File: config.mk
export PLATFORM = asap7
export DESIGN_NAME = sensor_conditioner
export DESIGN_NICKNAME = d
export VERILOG_FILES = /design/src/rtl/sensor_conditioner.sv
export SDC_FILE = /design/constraint.sdc
export NUM_CORES = 1
export LEC_CHECK = 0
export ABC_CLOCK_PERIOD_IN_PS = 305
export BUFFER_PORTS_ARGS = -buffer_cell BUFx4_ASAP7_75t_R
export CORE_ASPECT_RATIO = 2
export CORE_UTILIZATION = 50
export CORNER = TC
export CTS_BUF_LIST = BUFx4_ASAP7_75t_R BUFx8_ASAP7_75t_R
export DETAILED_ROUTE_END_ITERATION = 10
export PLACE_DENSITY = 0.76
export SYNTH_ARGS = -nofsm -noshare
export SYNTH_HDL_FRONTEND = slang
export SYNTH_SLANG_ARGS = --single-unit
File: constraint.sdc
# times in ps, capacitances in fF
create_clock -name clk -period 305 [get_ports clk]
set_input_delay 76.25 -clock clk [delete_from_list [all_inputs] [get_ports clk]]
set_output_delay 76.25 -clock clk [all_outputs]
set_load 1 [all_outputs]
File: src/rtl/sensor_conditioner.sv
// Sensor front end: turns four raw, asynchronous patient sensors into a clean
// one-hot command level. It synchronises, debounces, checks dwell time, rejects conflicts and enforces a lockout.
module sensor_conditioner #(
  parameter int DEBOUNCE_CYCLES = 4,
  parameter int DWELL_CYCLES    = 8,
  parameter int LOCKOUT_CYCLES  = 8,
  parameter int CNT_W           = 16
) (
  input  logic       clk,
  input  logic       reset,
  input  logic [3:0] sensor_raw,
  output logic [3:0] sw_out,
  output logic       cmd_valid,
  output logic       conflict,
  output logic [1:0] state_dbg
);

  localparam logic [1:0] IDLE    = 2'd0;
  localparam logic [1:0] DWELL   = 2'd1;
  localparam logic [1:0] ACTIVE  = 2'd2;
  localparam logic [1:0] LOCKOUT = 2'd3;

  localparam logic [CNT_W-1:0] DB_LAST    = CNT_W'(DEBOUNCE_CYCLES - 1);
  localparam logic [CNT_W-1:0] DWELL_LAST = CNT_W'(DWELL_CYCLES - 1);
  localparam logic [CNT_W-1:0] LOCK_LAST  = CNT_W'(LOCKOUT_CYCLES - 1);

  logic [3:0]       sync1, sync2;
  logic [3:0]       db;
  logic [CNT_W-1:0] db_cnt [4];
  logic [1:0]       state;
  logic [3:0]       cap;
  logic [CNT_W-1:0] dwell_cnt;
  logic [CNT_W-1:0] lock_cnt;
  logic             multi;
  logic             one_hot;

  // Two-flop synchroniser for the asynchronous sensor levels.
  // NOTE: sequential state uses non-blocking (<=) so every flop samples pre-edge values.
  always_ff @(posedge clk or negedge reset) begin
    if (!reset) begin
      sync1 <= '0;
      sync2 <= '0;
    end else begin
      sync1 <= sensor_raw;
      sync2 <= sync1;
    end
  end

  // Per-channel debounce: a channel flips only after DEBOUNCE_CYCLES disagreeing samples in a row.
  // NOTE: the counter array is small and must start from zero, so it is reset element by element.
  always_ff @(posedge clk or negedge reset) begin
    if (!reset) begin
      db <= '0;
      for (int i = 0; i < 4; i++) db_cnt[i] <= '0;
    end else begin
      for (int i = 0; i < 4; i++) begin
        if (sync2[i] != db[i]) begin
          if (db_cnt[i] == DB_LAST) begin
            db[i]     <= ~db[i];
            db_cnt[i] <= '0;
          end else begin
            db_cnt[i] <= db_cnt[i] + 1'b1;
          end
        end else begin
          db_cnt[i] <= '0;
        end
      end
    end
  end

  // x & (x-1) clears the lowest set bit; a non-zero result means two or more channels are active.
  always_comb begin
    multi   = (db & (db - 4'd1)) != 4'd0;
    one_hot = (db != 4'd0) && !multi;
  end

  always_ff @(posedge clk or negedge reset) begin
    if (!reset) begin
      state     <= IDLE;
      cap       <= '0;
      dwell_cnt <= '0;
      lock_cnt  <= '0;
      sw_out    <= '0;
      cmd_valid <= 1'b0;
      conflict  <= 1'b0;
    end else begin
      cmd_valid <= 1'b0;
      conflict  <= ((state == IDLE) || (state == DWELL)) && multi;
      case (state)
        IDLE: begin
          if (one_hot) begin
            state     <= DWELL;
            cap       <= db;
            dwell_cnt <= '0;
          end
        end
        DWELL: begin
          if (db != cap) begin
            state <= IDLE;
          end else if (dwell_cnt == DWELL_LAST) begin
            state     <= ACTIVE;
            sw_out    <= cap;
            cmd_valid <= 1'b1;
          end else begin
            dwell_cnt <= dwell_cnt + 1'b1;
          end
        end
        ACTIVE: begin
          if (db != cap) begin
            state    <= LOCKOUT;
            sw_out   <= '0;
            lock_cnt <= '0;
          end
        end
        default: begin
          // Lockout counter saturates, so a held input simply parks here until every channel releases.
          if (lock_cnt >= LOCK_LAST) begin
            if (db == 4'd0) state <= IDLE;
          end else begin
            lock_cnt <= lock_cnt + 1'b1;
          end
        end
      endcase
    end
  end

  assign state_dbg = state;

endmodule
File: asap7_excerpts/config.mk
# Some lines of asap7/config.mk
# A value set with ?= is a default, which the design's own settings replace.
export DONT_USE_CELLS          = *x1p*_ASAP7* *xp*_ASAP7*
export DONT_USE_CELLS          += SDF* ICG*
export PLACE_DENSITY ?= 0.60
export MIN_ROUTING_LAYER       ?= M2
export MIN_CLK_ROUTING_LAYER   ?= M4
export MAX_ROUTING_LAYER       ?= M7
File: asap7_excerpts/tech.lef
# Some lines of asap7/lef/asap7_tech_1x_201209.lef
LAYER M1
  TYPE ROUTING ;
  DIRECTION VERTICAL ;
  PITCH 0.036 ;
  WIDTH 0.018 ;
END M1
LAYER M2
  TYPE ROUTING ;
  DIRECTION HORIZONTAL ;
  WIDTH 0.018 ;
  PITCH 0.045 0.036 ;
END M2
LAYER M3
  TYPE ROUTING ;
  DIRECTION VERTICAL ;
  PITCH 0.036 ;
  WIDTH 0.018 ;
END M3
LAYER M4
  TYPE ROUTING ;
  DIRECTION HORIZONTAL ;
  PITCH 0.048 ;
  WIDTH 0.024 ;
END M4
LAYER M5
  TYPE ROUTING ;
  DIRECTION VERTICAL ;
  PITCH 0.048 ;
  WIDTH 0.024 ;
END M5
LAYER M6
  TYPE ROUTING ;
  DIRECTION HORIZONTAL ;
  PITCH 0.064 ;
  WIDTH 0.032 ;
END M6
LAYER M7
  TYPE ROUTING ;
  DIRECTION VERTICAL ;
  PITCH 0.064 ;
  WIDTH 0.032 ;
  TYPE ROUTING ;
  DIRECTION VERTICAL ;
END M7
# Some lines of asap7/lef/asap7sc7p5t_28_R_1x_220121a.lef
SITE asap7sc7p5t
  CLASS CORE ;
  SIZE 0.054 BY 0.270 ;
END asap7sc7p5t
File: asap7_excerpts/setRC.tcl
# Some lines of asap7/setRC.tcl
# kohm/um and fF/um, for estimates until the routed wires are extracted.
set_layer_rc -layer M2 -resistance 4.62311E-02 -capacitance 1.84542E-01
set_layer_rc -layer M3 -resistance 3.63251E-02 -capacitance 1.53955E-01
set_layer_rc -layer M4 -resistance 2.03083E-02 -capacitance 1.89434E-01
set_layer_rc -layer M5 -resistance 1.93005E-02 -capacitance 1.71593E-01
set_layer_rc -layer M6 -resistance 1.18619E-02 -capacitance 1.76146E-01
set_layer_rc -layer M7 -resistance 1.25311E-02 -capacitance 1.47030E-01
set_wire_rc -signal -resistance 3.23151E-02 -capacitance 1.73323E-01
set_wire_rc -clock -resistance 5.13971E-02 -capacitance 1.44549E-01
File: asap7_excerpts/cells.lib
/* An excerpt, not the whole library; the values are those that the flow read. Cells: for some kinds
   of gate, the type with the most total area after synthesis of the first run. Some cells of the
   worst setup path after layout of the first run are included. Some of that path's arcs have their
   delay table, with only the index points near the path's slews and loads. Of an arc's conditions,
   only those that set its delay on the path are kept. All files have the units and conditions of
   the first. Everything else is left out. */
/* asap7/lib/NLDM/asap7sc7p5t_SEQ_RVT_TT_nldm_220123.lib */
library (asap7sc7p5t_SEQ_RVT_TT_nldm_220123) {
  delay_model : table_lookup;
  capacitive_load_unit (1,ff);
  leakage_power_unit : "1pW";
  time_unit : "1ps";
  voltage_unit : "1V";
  input_threshold_pct_fall : 50;
  input_threshold_pct_rise : 50;
  nom_temperature : 25;
  nom_voltage : 0.7;
  output_threshold_pct_fall : 50;
  output_threshold_pct_rise : 50;
  slew_lower_threshold_pct_fall : 10;
  slew_lower_threshold_pct_rise : 10;
  slew_upper_threshold_pct_fall : 90;
  slew_upper_threshold_pct_rise : 90;
  operating_conditions (PVT_0P7V_25C) {
    process : 1;
    temperature : 25;
    voltage : 0.7;
  }
  lu_table_template (delay_template_7x7) {
    variable_1 : input_net_transition;
    variable_2 : total_output_net_capacitance;
  }
  cell (DFFASRHQNx1_ASAP7_75t_R) {
    area : 0.37908;
    leakage_power () {
      value : 288.555;
    }
    pin (QN) {
      direction : output;
      function : "IQN";
      timing () {
        related_pin : "CLK";
        timing_sense : non_unate;
        timing_type : rising_edge;
        cell_fall (delay_template_7x7) {
          index_1 ("10, 20");
          index_2 ("0.72, 1.44");
          values ( \
            "54.0278, 59.8579", \
            "57.3852, 63.2169" \
          );
        }
      }
    }
    pin (CLK) {
      direction : input;
      capacitance : 0.462899;
    }
    pin (D) {
      direction : input;
      capacitance : 0.561679;
    }
    pin (RESETN) {
      direction : input;
      capacitance : 0.73979;
    }
    pin (SETN) {
      direction : input;
      capacitance : 1.07945;
    }
    ff (IQN,IQNN) {
      clear : "!SETN";
      clocked_on : "CLK";
      next_state : "!D";
      preset : "!RESETN";
    }
  }
}
/* asap7/lib/NLDM/asap7sc7p5t_SIMPLE_RVT_TT_nldm_211120.lib.gz */
library (asap7sc7p5t_SIMPLE_RVT_TT_nldm_211120) {
  lu_table_template (delay_template_7x7_x1) {
    variable_1 : input_net_transition;
    variable_2 : total_output_net_capacitance;
  }
  cell (AND2x2_ASAP7_75t_R) {
    area : 0.08748;
    pin (Y) {
      direction : output;
      function : "(A * B)";
      timing () {
        related_pin : "B";
        timing_sense : positive_unate;
        timing_type : combinational;
        cell_rise (delay_template_7x7_x1) {
          index_1 ("5, 10");
          index_2 ("1.44, 2.88, 5.76");
          values ( \
            "19.3874, 22.9997, 29.2926", \
            "21.042, 24.6474, 30.9179" \
          );
        }
      }
    }
    pin (A) {
      direction : input;
      capacitance : 0.483326;
    }
    pin (B) {
      direction : input;
      capacitance : 0.526322;
    }
  }
  cell (AND3x1_ASAP7_75t_R) {
    area : 0.08748;
    leakage_power () {
      value : 100.76;
    }
    pin (Y) {
      direction : output;
      function : "(A * B * C)";
    }
    pin (A) {
      direction : input;
      capacitance : 0.589755;
    }
    pin (B) {
      direction : input;
      capacitance : 0.553015;
    }
    pin (C) {
      direction : input;
      capacitance : 0.55229;
    }
  }
  cell (NAND2x1_ASAP7_75t_R) {
    area : 0.08748;
    leakage_power () {
      value : 91.2355;
    }
    pin (Y) {
      direction : output;
      function : "(!A) + (!B)";
    }
    pin (A) {
      direction : input;
      capacitance : 0.990183;
    }
    pin (B) {
      direction : input;
      capacitance : 0.990331;
    }
  }
  cell (OR5x1_ASAP7_75t_R) {
    area : 0.11664;
    pin (Y) {
      direction : output;
      function : "(A) + (B) + (C) + (D) + (E)";
      timing () {
        related_pin : "E";
        timing_sense : positive_unate;
        timing_type : combinational;
        cell_fall (delay_template_7x7_x1) {
          index_1 ("20, 40, 80");
          index_2 ("0.72, 1.44");
          values ( \
            "48.4148, 52.9409", \
            "51.6454, 56.1852", \
            "56.4926, 61.1164" \
          );
        }
      }
    }
    pin (A) {
      direction : input;
      capacitance : 0.516661;
    }
    pin (B) {
      direction : input;
      capacitance : 0.469667;
    }
    pin (C) {
      direction : input;
      capacitance : 0.468006;
    }
    pin (D) {
      direction : input;
      capacitance : 0.468636;
    }
    pin (E) {
      direction : input;
      capacitance : 0.505944;
    }
  }
  cell (XOR2x2_ASAP7_75t_R) {
    area : 0.16038;
    leakage_power () {
      value : 239.295;
    }
    pin (Y) {
      direction : output;
      function : "(A * !B) + (!A * B)";
      timing () {
        related_pin : "A";
        timing_sense : negative_unate;
        timing_type : combinational;
        when : "B";
        cell_rise (delay_template_7x7_x1) {
          index_1 ("20, 40");
          index_2 ("1.44, 2.88");
          values ( \
            "37.0541, 40.8184", \
            "42.2355, 46.0374" \
          );
        }
      }
    }
    pin (A) {
      direction : input;
      capacitance : 0.920837;
    }
    pin (B) {
      direction : input;
      capacitance : 0.972031;
    }
  }
}
Use of the excerpt's cells after synthesis of the first run
{"cell": "DFFASRHQNx1", "count": 120, "total_area_um2": 45.490}
{"cell": "AND3x1", "count": 57, "total_area_um2": 4.986}
{"cell": "NAND2x1", "count": 50, "total_area_um2": 4.374}
{"cell": "XOR2x2", "count": 22, "total_area_um2": 3.528}
{"cell": "AND2x2", "count": 24, "total_area_um2": 2.100}
{"cell": "OR5x1", "count": 13, "total_area_um2": 1.516}
{"cell": "other types (27)", "count": 248, "total_area_um2": 23.547}
{"cell": "all cells", "count": 534, "total_area_um2": 85.541}

Cell delays on the worst setup path of the routed design of the first run
Extracted parasitics: loads include the wires, and delays are computed at the effective capacitance, not at the whole load.
{"block": "layout_launch", "path_kind": "register to register", "launch_clk_at_ps": 76.7}
{"cell": "DFFASRHQNx1", "arc": "CLK -> QN", "edges": "rise -> fall", "input_wire_delay_ps": 0.0, "input_slew_ps": 14.5, "fanout": 2, "output_load_fF": 1.35, "arc_delay_ps": 60.6, "out_arrival_ps": 137.3}
{"cell": "OR5x1", "arc": "E -> Y", "edges": "fall -> fall", "input_wire_delay_ps": 0.1, "input_slew_ps": 26.7, "fanout": 2, "output_load_fF": 1.34, "arc_delay_ps": 53.3, "out_arrival_ps": 190.7}
{"cell": "OR5x1", "arc": "D -> Y", "edges": "fall -> fall", "input_wire_delay_ps": 0.1, "input_slew_ps": 20.8, "fanout": 4, "output_load_fF": 3.02, "arc_delay_ps": 60.1, "out_arrival_ps": 251.0}
{"cell": "OR5x1", "arc": "B -> Y", "edges": "fall -> fall", "input_wire_delay_ps": 0.5, "input_slew_ps": 33.7, "fanout": 2, "output_load_fF": 1.68, "arc_delay_ps": 52.1, "out_arrival_ps": 303.7}
{"cell": "XOR2x2", "arc": "A -> Y", "edges": "fall -> rise", "input_wire_delay_ps": 0.1, "input_slew_ps": 23.7, "fanout": 1, "output_load_fF": 0.60, "arc_delay_ps": 35.8, "out_arrival_ps": 339.6}
{"cell": "AND2x2", "arc": "B -> Y", "edges": "rise -> rise", "input_wire_delay_ps": 0.0, "input_slew_ps": 9.3, "fanout": 1, "output_load_fF": 0.62, "arc_delay_ps": 18.8, "out_arrival_ps": 358.4}
{"block": "layout_path_end", "t_arrival_ps": 358.4, "required_time_ps": 363.0, "path_slack_ps": 4.5}

==> results of run 1 <==
-- worst reg2reg max path: stages (launching register included) --
cell	delay (ps)
DFFASRHQNx1	61
OR5x1	53
OR5x1	60
OR5x1	53
XOR2x2	36
AND2x2	19
-- cells by family after synthesis --
kind of cell,synth area share
compound gates,0.0828
buf+inv,0.0331
other cells,0.000511
flops,0.532
xor+xnor,0.0487
fa+ha+maj,0.00153
simple gates,0.302
-- cell type report --
type / count / area, sq um / share of cell area
clock buffer: 22 / 3.63 / 0.0347
clock inverter: 9 / 0.598 / 0.00571
inverter: 30 / 1.33 / 0.0127
multi-input combinational: 364 / 37.2 / 0.355
sequential: 120 / 45.5 / 0.434
tap: 136 / 3.97 / 0.0379
tie: 120 / 5.25 / 0.0501
timing repair buffer: 79 / 7.28 / 0.0695
-- stage by stage --
step                      area, sq um  utilization
after CTS                         105        0.620
after floorplan                  90.8            -
after global placement            100        0.594
after detailed placement          100        0.594
final                             105        0.621
after global routing              105        0.621
-- synth_stat cells, types with 4 or more instances --
master,count
AO21x1,11
OR5x1,13
INVx1,29
OR2x2,23
OA21x2,6
OR3x1,35
NAND2x1,50
DFFASRHQNx1,120
NOR2x1,24
OAI21x1,18
OA211x2,5
AND4x1,32
OR4x1,11
XNOR2x2,4
XOR2x2,22
AND5x1,8
AND3x1,57
AOI21x1,8
BUFx2,15
AND2x2,24
-- metal layers --
layer / up-vias / global-route usage
M7: - / 0
M6: 0 / 0
M5: 0 / 0.0251
M4: 22 / 0.0181
M3: 219 / 0.156
M2: 3143 / 0.172
M1: 2155 / -
-- repair_timing --
item / 4_1_cts / 5_1_grt
gates resized for setup: 0 / 0
endpoints found under the setup margin: 4 / 4
setup buffers: 3 / 2
pin swaps: 1 / 6
-- power breakdown --
group          switching (W)  internal, W
clock network       0.000175     0.000235
registers          0.0000278     0.000360
logic               0.000250     0.000222
-- worst min path at each step --
stage | start | to | depth (start not counted) | slack [ps]
floorplan | sync1[0] | sync2[0] | 1 | 47
global placement | sync1[1] | sync2[1] | 1 | 47
detailed placement | sync1[1] | sync2[1] | 1 | 48
CTS | sensor_raw[2] | sync1[2] | 1 | 4
global route | sensor_raw[1] | sync1[1] | 1 | 1
finish | sensor_raw[2] | sync1[2] | 1 | 7
-- flip-flops by register name, summed over array words and instances, names as in the netlist, 2 cells and up --
signal and cells:
state_dbg 2, lock_cnt 16, sw_out 4, db 4
dwell_cnt 16, sync2 4, cap 4, db_cnt 64
sync1 4
==> flow_summary.ini, run 1 <==
[clock_tree]
cts-htree-levels = 4
cts_max_path_buffers = 2
cts_sinks = 120
numCtsBuffers = 17
clk_pin_slew_ps = 15
cts_hold_buf = 0
clockRootBuffer = BUFx4
clk-insertion-delay-late_ps = 78
cts_tree = done

[detailed_routing]
vias = 5539
routedLengthm2_microns = 516
drc = 0
vias_per_cell = 6.29
drtIter0Drc = 125
wl_per_cell_microns = 1.52
wirelength_microns = 1340
top_layer = M5
wl_m4_microns = 81
firstDrtPassIters = 4
antenna_left = 0
m3_wirelength_microns = 718

[timing]
hold_slack_ps = 6.72
fin_worst_skew_ps = 4.74
min_period_ps = 300
timing.final.ws_setup_ps = 4.54
max_freq_ghz = 3.33
tightest_slew_ps = 86.1
hold_violations = 0
finalCritPeriodShare = 0.985
final.setup.tns_ps = 0
max_slew_margin = 0.731
finalSetupViolCount = 0
slew_viol_final = 0
rsz0062_at_grt = true

[setup_path]
crit_path_frequent_cell = OR5x1
critical-path-top-delay-family = simple AND/OR/NAND/NOR gates
cp_num_buf_inv = 0
cp-start-kind = flip-flop
max_stage_delay_ps = 61
endpoint = db_cnt[63]
worstSetupEndpointType = flip-flop
path_max_fanout = 4
path_cells = OR5x1, OR5x1, OR5x1, XOR2x2, AND2x2
r2r_end = db_cnt[63]
startpoint = db_cnt[48]
worst-path-stages = 5
crit_slowest_cell = DFFASRHQNx1
cp.arrival_ps = 358
ff2ff_path_depth = 5
path_class = reg2reg
timing.rr.start = db_cnt[48]
ff2ff_setup_slack_ps = 5
crit_required_ps = 363

[place]
dp_hpwl_microns = 969
port_buffers = 13
place_inst = 844
post-place-ws_ps = 0.504
gp_congestion = 0.533

[final_layout]
most-common-layout-cells = 120 x DFFASRHQNx1, 120 x TIEHIx1, 63 x BUFx3, 57 x AND3x1, 50 x NAND2x1
antenna_cells = 0
nets = 738
layout.cells.non_filler = 880
drive_above_1_share = 0.272
areaGrowthSynthToFinish_pct = 22.4
nFillCells = 850

[global_route]
grt_start_max_net_pins = 36
grt_usage = 0.0757
grt_pass1_vias = 5100
grt_pass1_wl_microns = 2280
grt_overflow = 0

[floorplan]
ios = 14
core-area_sq_um = 169
rows = 68
die_w_microns = 11.2
fp.dieH_microns = 20.5
start_util = 0.508
die-area_sq_um = 231

[yosys]
synth_top_area_share = 0.532
syn_inst = 534
syn_area_sq_um = 85.5
synth.area.top_cells = DFFASRHQNx1 53%, AND3x1 5.8%, NAND2x1 5.1%
ys_seq_area_frac = 0.532
yosysTopAreaCell = DFFASRHQNx1
synth.distinct_cells = 33
async_flop_share = 1.00
syn_avg_cell_area_sq_um = 0.160
ys_seq_elements = 120
synth_ff_type = DFFASRHQNx1
ys_warn_count = 1

[power_and_ir_drop]
power.total_w = 0.00127
p_leak_nw = 79.1
vdd_ir_drop_max_uv = 5270
powerDensity_nw_per_um2 = 12100

[min_path]
hp-class = in2reg

[flow_run]
drv_cap = 0

[status]
status = finished, final reports clean
No activity file was read; power rests on OpenSTA's default activity.
==> run 2, diff against run 1 <==
--- a/config.mk
+++ b/config.mk
@@ -5,14 +5,14 @@
 export SDC_FILE = /design/constraint.sdc
 export NUM_CORES = 1
 export LEC_CHECK = 0
-export ABC_CLOCK_PERIOD_IN_PS = 305
+export ABC_CLOCK_PERIOD_IN_PS = 370
 export BUFFER_PORTS_ARGS = -buffer_cell BUFx4_ASAP7_75t_R
 export CORE_ASPECT_RATIO = 2
 export CORE_UTILIZATION = 50
 export CORNER = TC
 export CTS_BUF_LIST = BUFx4_ASAP7_75t_R BUFx8_ASAP7_75t_R
 export DETAILED_ROUTE_END_ITERATION = 10
-export PLACE_DENSITY = 0.76
+export PLACE_DENSITY = 0.73
 export SYNTH_ARGS = -nofsm -noshare
 export SYNTH_HDL_FRONTEND = slang
 export SYNTH_SLANG_ARGS = --single-unit
==> constraint.sdc (replaced) <==
# times in ps, capacitances in fF
create_clock -name clk -period 370 [get_ports clk]
set_input_delay 92.5 -clock clk [delete_from_list [all_inputs] [get_ports clk]]
set_output_delay 92.5 -clock clk [all_outputs]
set_load 1 [all_outputs]
==> run 2 against run 1 <==
Net effect:
- register-to-register slack better by 21 ps
- global-route usage about the same
- final cell count shrank 4.9%
- sequential share of layout area rose by 1.6 points
- critical path type unchanged
==> flow_summary.ini, run 2 (synthesis gave the netlist of run 1 again) <==
[clock_tree]
post_cts_resized = 0
numCtsBuffers = 17
cts_hold_buf = 0
cts_max_path_buffers = 2
cts_sinks = 120
clk_pin_slew_ps = 17
clockRootBuffer = BUFx4
cts_tree = done
cts-htree-levels = 4
clk-insertion-delay-late_ps = 79
cts_setup_buffers = 0

[place]
gp_congestion = 0.555
post-place-ws_ps = 31.4
postPlaceCellArea_sq_um = 96.6
port_buffers = 13
dp_hpwl_microns = 954

[final_layout]
nets = 694
areaGrowthSynthToFinish_pct = 18.0
regMostFlops = db_cnt
stdcell_area_sq_um = 101
antenna_cells = 0
largest_reg_flops = 64
nFillCells = 855
reg.largest.list = db_cnt: 64 flops, dwell_cnt: 16 flops, lock_cnt: 16 flops
most-common-layout-cells = 120 x DFFASRHQNx1, 120 x TIEHIx1, 57 x AND3x1, 50 x NAND2x1, 35 x OR3x1
drive_above_1_share = 0.227

[power_and_ir_drop]
powerDensity_nw_per_um2 = 10300
seqPwrFrac = 0.318
p_leak_nw = 70.5
intPower_w = 0.000649
p_clk_frac = 0.333
power_frac_comb = 0.349
swShare = 0.377
vdd_ir_drop_max_uv = 4080
p_sw_w = 0.000393
power.total_w = 0.00104

[timing]
final.setup.tns_ps = 0
finalSetupViolCount = 0
max_freq_ghz = 2.90
tightest_slew_ps = 130
max_slew_margin = 0.594
min_period_ps = 345
hold_violations = 0
rsz0062_at_grt = false
finalCritPeriodShare = 0.932
slew_viol_final = 0
timing.final.ws_setup_ps = 25.2
fin_worst_skew_ps = 4.74

[setup_path]
path_max_fanout = 6
path_class = reg2reg
ff2ff_setup_slack_ps = 25
cp.arrival_ps = 404
crit_required_ps = 429
cp-start-kind = flip-flop
worstSetupEndpointType = flip-flop
timing.rr.start = db_cnt[34]
startpoint = db_cnt[34]

[detailed_routing]
vias = 5451
firstDrtPassIters = 4
routedLengthm2_microns = 474
wl_m4_microns = 79
drc = 0
vias_per_cell = 6.51
wirelength_microns = 1330
drtIter0Drc = 191
m3_wirelength_microns = 747
antenna_left = 0
wl_per_cell_microns = 1.59

[global_route]
grtUsagem3 = 0.162
grt_usage = 0.0753
top_usage_layer = M3
grt_pass1_vias = 5002
grtUsagem2 = 0.159
grt_overflow = 0
grt_pass1_wl_microns = 2240
grt_start_max_net_pins = 50
grt_use_m4 = 0.0195

[status]
status = finished, final reports clean

[floorplan]
rows = 68
start_util = 0.508
ios = 14
die_w_microns = 11.2
die-area_sq_um = 231
fp.dieH_microns = 20.5
core-area_sq_um = 169

[flow_run]
drv_cap = 0

[min_path]
hp-class = in2reg
holdCritStartpoint = sensor_raw[3]
==> run 2: power by group through the flow <==
stage / Clock, W / Combinational, W / Sequential [W]
after floorplan: 0 / 0.000298 / 0.000343
after global placement: 0 / 0.000361 / 0.000337
after detailed placement: 0 / 0.000363 / 0.000338
after CTS: 0.000352 / 0.000364 / 0.000332
after global routing: 0.000364 / 0.000381 / 0.000334
final: 0.000347 / 0.000364 / 0.000331
==> run 2: area by class of cell <==
class	instances	area, sq um	share of cell area
tap	136	3.97	0.0393
clock inverter	13	1.20	0.0118
sequential	120	45.5	0.451
multi-input combinational	364	37.2	0.368
clock buffer	19	3.18	0.0315
tie	120	5.25	0.0520
inverter	30	1.33	0.0131
timing repair buffer	35	3.37	0.0334
==> run 2: worst paths after layout <==
| check | endpoint | depth (start not counted) |
|---|---|---|
| worst max-delay path | db_cnt[47] | 5 |
| worst min-delay path | sync1[3] | 1 |
| worst max register to register | db_cnt[47] | 5 |
| worst min register to register | sync2[0] | 1 |
| max in group asynchronous | db_cnt[42] | 2 |
| min in group asynchronous | db_cnt[27] | 1 |
==> run 2: routing by layer <==
| metal | part of all wire | vias up |
|---|---|---|
| M1 | - | 2068 |
| M2 | 0.36 | 3134 |
| M3 | 0.56 | 218 |
| M4 | 0.059 | 31 |
| M5 | 0.024 | 0 |
| M6 | 0 | 0 |
| M7 | 0 | - |
==> run 2: worst max-delay path: stages (launching register included) <==
cell,delay [ps]
DFFASRHQNx1,72
OR5x1,69
OR5x1,69
OR5x1,57
XOR2x2,37
AND2x2,19
==> run 2: stage by stage <==
stage | hold slack, ps | util | instances
2_1_floorplan | 46.6 | - | 653
3_3_place_gp | 46.9 | 0.573 | 805
3_5_place_dp | 47.1 | 0.573 | 805
4_1_cts | 18.4 | 0.599 | 837
5_1_grt | 14.5 | 0.599 | 837
6_report | 21.7 | 0.599 | 837
==> run 3, diff against run 2 <==
--- a/config.mk
+++ b/config.mk
@@ -10,7 +10,6 @@
 export CORE_ASPECT_RATIO = 2
 export CORE_UTILIZATION = 50
 export CORNER = TC
-export CTS_BUF_LIST = BUFx4_ASAP7_75t_R BUFx8_ASAP7_75t_R
 export DETAILED_ROUTE_END_ITERATION = 10
 export PLACE_DENSITY = 0.73
 export SYNTH_ARGS = -nofsm -noshare
==> run 3 against run 2 <==
Net effect:
- critical path depth unchanged
- setup slack worse by 0.36 ps
- clock skew is 0.82 ps higher
- critical path type unchanged
- global-route usage grew 0.059 points
- non-clock buffer count is the same
- final cell count is the same
- fmax down 0.10%
- sequential share of layout area fell by 0.32 points
- largest cell class unchanged
- critical endpoint unchanged
- via count down 1.3%
==> flow_summary.ini, run 3 (synthesis gave the netlist of run 1 again) <==
[status]
status = finished, final reports clean

[clock_tree]
cts_sinks = 120
cts_max_path_buffers = 2
post_cts_resized = 0
cts_setup_buffers = 0
numCtsBuffers = 17
clockRootBuffer = BUFx4
cts_tree = done
cts_hold_buf = 0
cts-htree-levels = 4
clk_pin_slew_ps = 15
clk-insertion-delay-late_ps = 84

[setup_path]
crit_slowest_cell = DFFASRHQNx1
r2r_end = db_cnt[47]
endpoint = db_cnt[47]
cp.arrival_ps = 409
path_cells = OR5x1, OR5x1, OR5x1, XOR2x2, AND2x2
timing.rr.start = db_cnt[34]
crit_path_frequent_cell = OR5x1
startpoint = db_cnt[34]
critical-path-top-delay-family = simple AND/OR/NAND/NOR gates
ff2ff_setup_slack_ps = 25
path_class = reg2reg
cp-start-kind = flip-flop
max_stage_delay_ps = 72
path_max_fanout = 6
worstSetupEndpointType = flip-flop
cp_num_buf_inv = 0
worst-path-stages = 5
crit_required_ps = 434
ff2ff_path_depth = 5

[floorplan]
core-area_sq_um = 169
start_util = 0.508
die-area_sq_um = 231
die_w_microns = 11.2
fp.dieH_microns = 20.5
rows = 68
ios = 14

[power_and_ir_drop]
vdd_ir_drop_max_uv = 4340
p_leak_nw = 72.0
powerDensity_nw_per_um2 = 10900

[min_path]
hp-class = in2reg
holdCritStartpoint = sensor_raw[0]

[global_route]
grt_pass1_vias = 5019
grt_usage = 0.0759
grt_start_max_net_pins = 50
grt_overflow = 0
grt_pass1_wl_microns = 2250

[timing]
final.setup.tns_ps = 0
min_period_ps = 345
tightest_slew_ps = 131
fin_worst_skew_ps = 5.56
timing.final.ws_setup_ps = 24.8
finalSetupViolCount = 0
rsz0062_at_grt = false
max_slew_margin = 0.591
hold_violations = 0
max_freq_ghz = 2.90
finalCritPeriodShare = 0.933
slew_viol_final = 0

[place]
place_inst = 805
gp_congestion = 0.555
post-place-ws_ps = 31.4
dp_hpwl_microns = 954
port_buffers = 13

[detailed_routing]
drtIter0Drc = 158
antenna_left = 0
wl_per_cell_microns = 1.59
vias = 5381
wirelength_microns = 1330
drc = 0
vias_per_cell = 6.43
firstDrtPassIters = 4

[final_layout]
drive_above_1_share = 0.227
layout.cells.non_filler = 837
regMostFlops = db_cnt
areaGrowthSynthToFinish_pct = 18.9
most-common-layout-cells = 120 x DFFASRHQNx1, 120 x TIEHIx1, 57 x AND3x1, 50 x NAND2x1, 35 x OR3x1
largest_reg_flops = 64
antenna_cells = 0
reg.largest.list = db_cnt: 64 flops, dwell_cnt: 16 flops, lock_cnt: 16 flops
nets = 694

[flow_run]
drv_cap = 0
## run 3: layer usage
layer / track usage / routed length, microns
M6: 0 / 0
M4: 0.0200 / 71
M2: 0.159 / 479
M3: 0.164 / 750
M5: 0.0279 / 31
M7: 0 / 0
## run 3: cell type report
class | instances | area (sq um)
tie cells | 120 | 5.25
clock buffers | 21 | 4.02
multi-input cells | 364 | 37.2
flip-flops and latches | 120 | 45.5
well taps | 136 | 3.97
fillers | 847 | 66.9
repair buffers | 35 | 3.37
inverters | 30 | 1.33
clock inverters | 11 | 1.08
## run 3: per-stage QoR
step	instance area (sq um)	power (W)	hold slack [ps]	util
2_1_floorplan	90.7	0.000641	46.6	-
3_3_place_gp	96.6	0.000698	46.9	0.573
3_5_place_dp	96.6	0.000701	47.1	0.573
4_1_cts	102	0.00111	13.1	0.603
5_1_grt	102	0.00115	9.49	0.603
6_report	102	0.00111	16.6	0.603
## run 3: power by group
group          total, W  internal, W  switching, W
combinational  0.000364     0.000171      0.000193
clock          0.000412     0.000239      0.000173
sequential     0.000332     0.000297     0.0000347
total           0.00111     0.000707      0.000401
## run 3: how the worst min path moves through the flow
stage          endpoint  slack (ps)  depth (start not counted)
2_1_floorplan  sync2[0]          47                          1
4_1_cts        sync1[0]          13                          1
5_1_grt        sync1[3]           9                          1
6_report       sync1[0]          17                          1
3_3_place_gp   sync2[0]          47                          1
3_5_place_dp   sync2[2]          47                          1
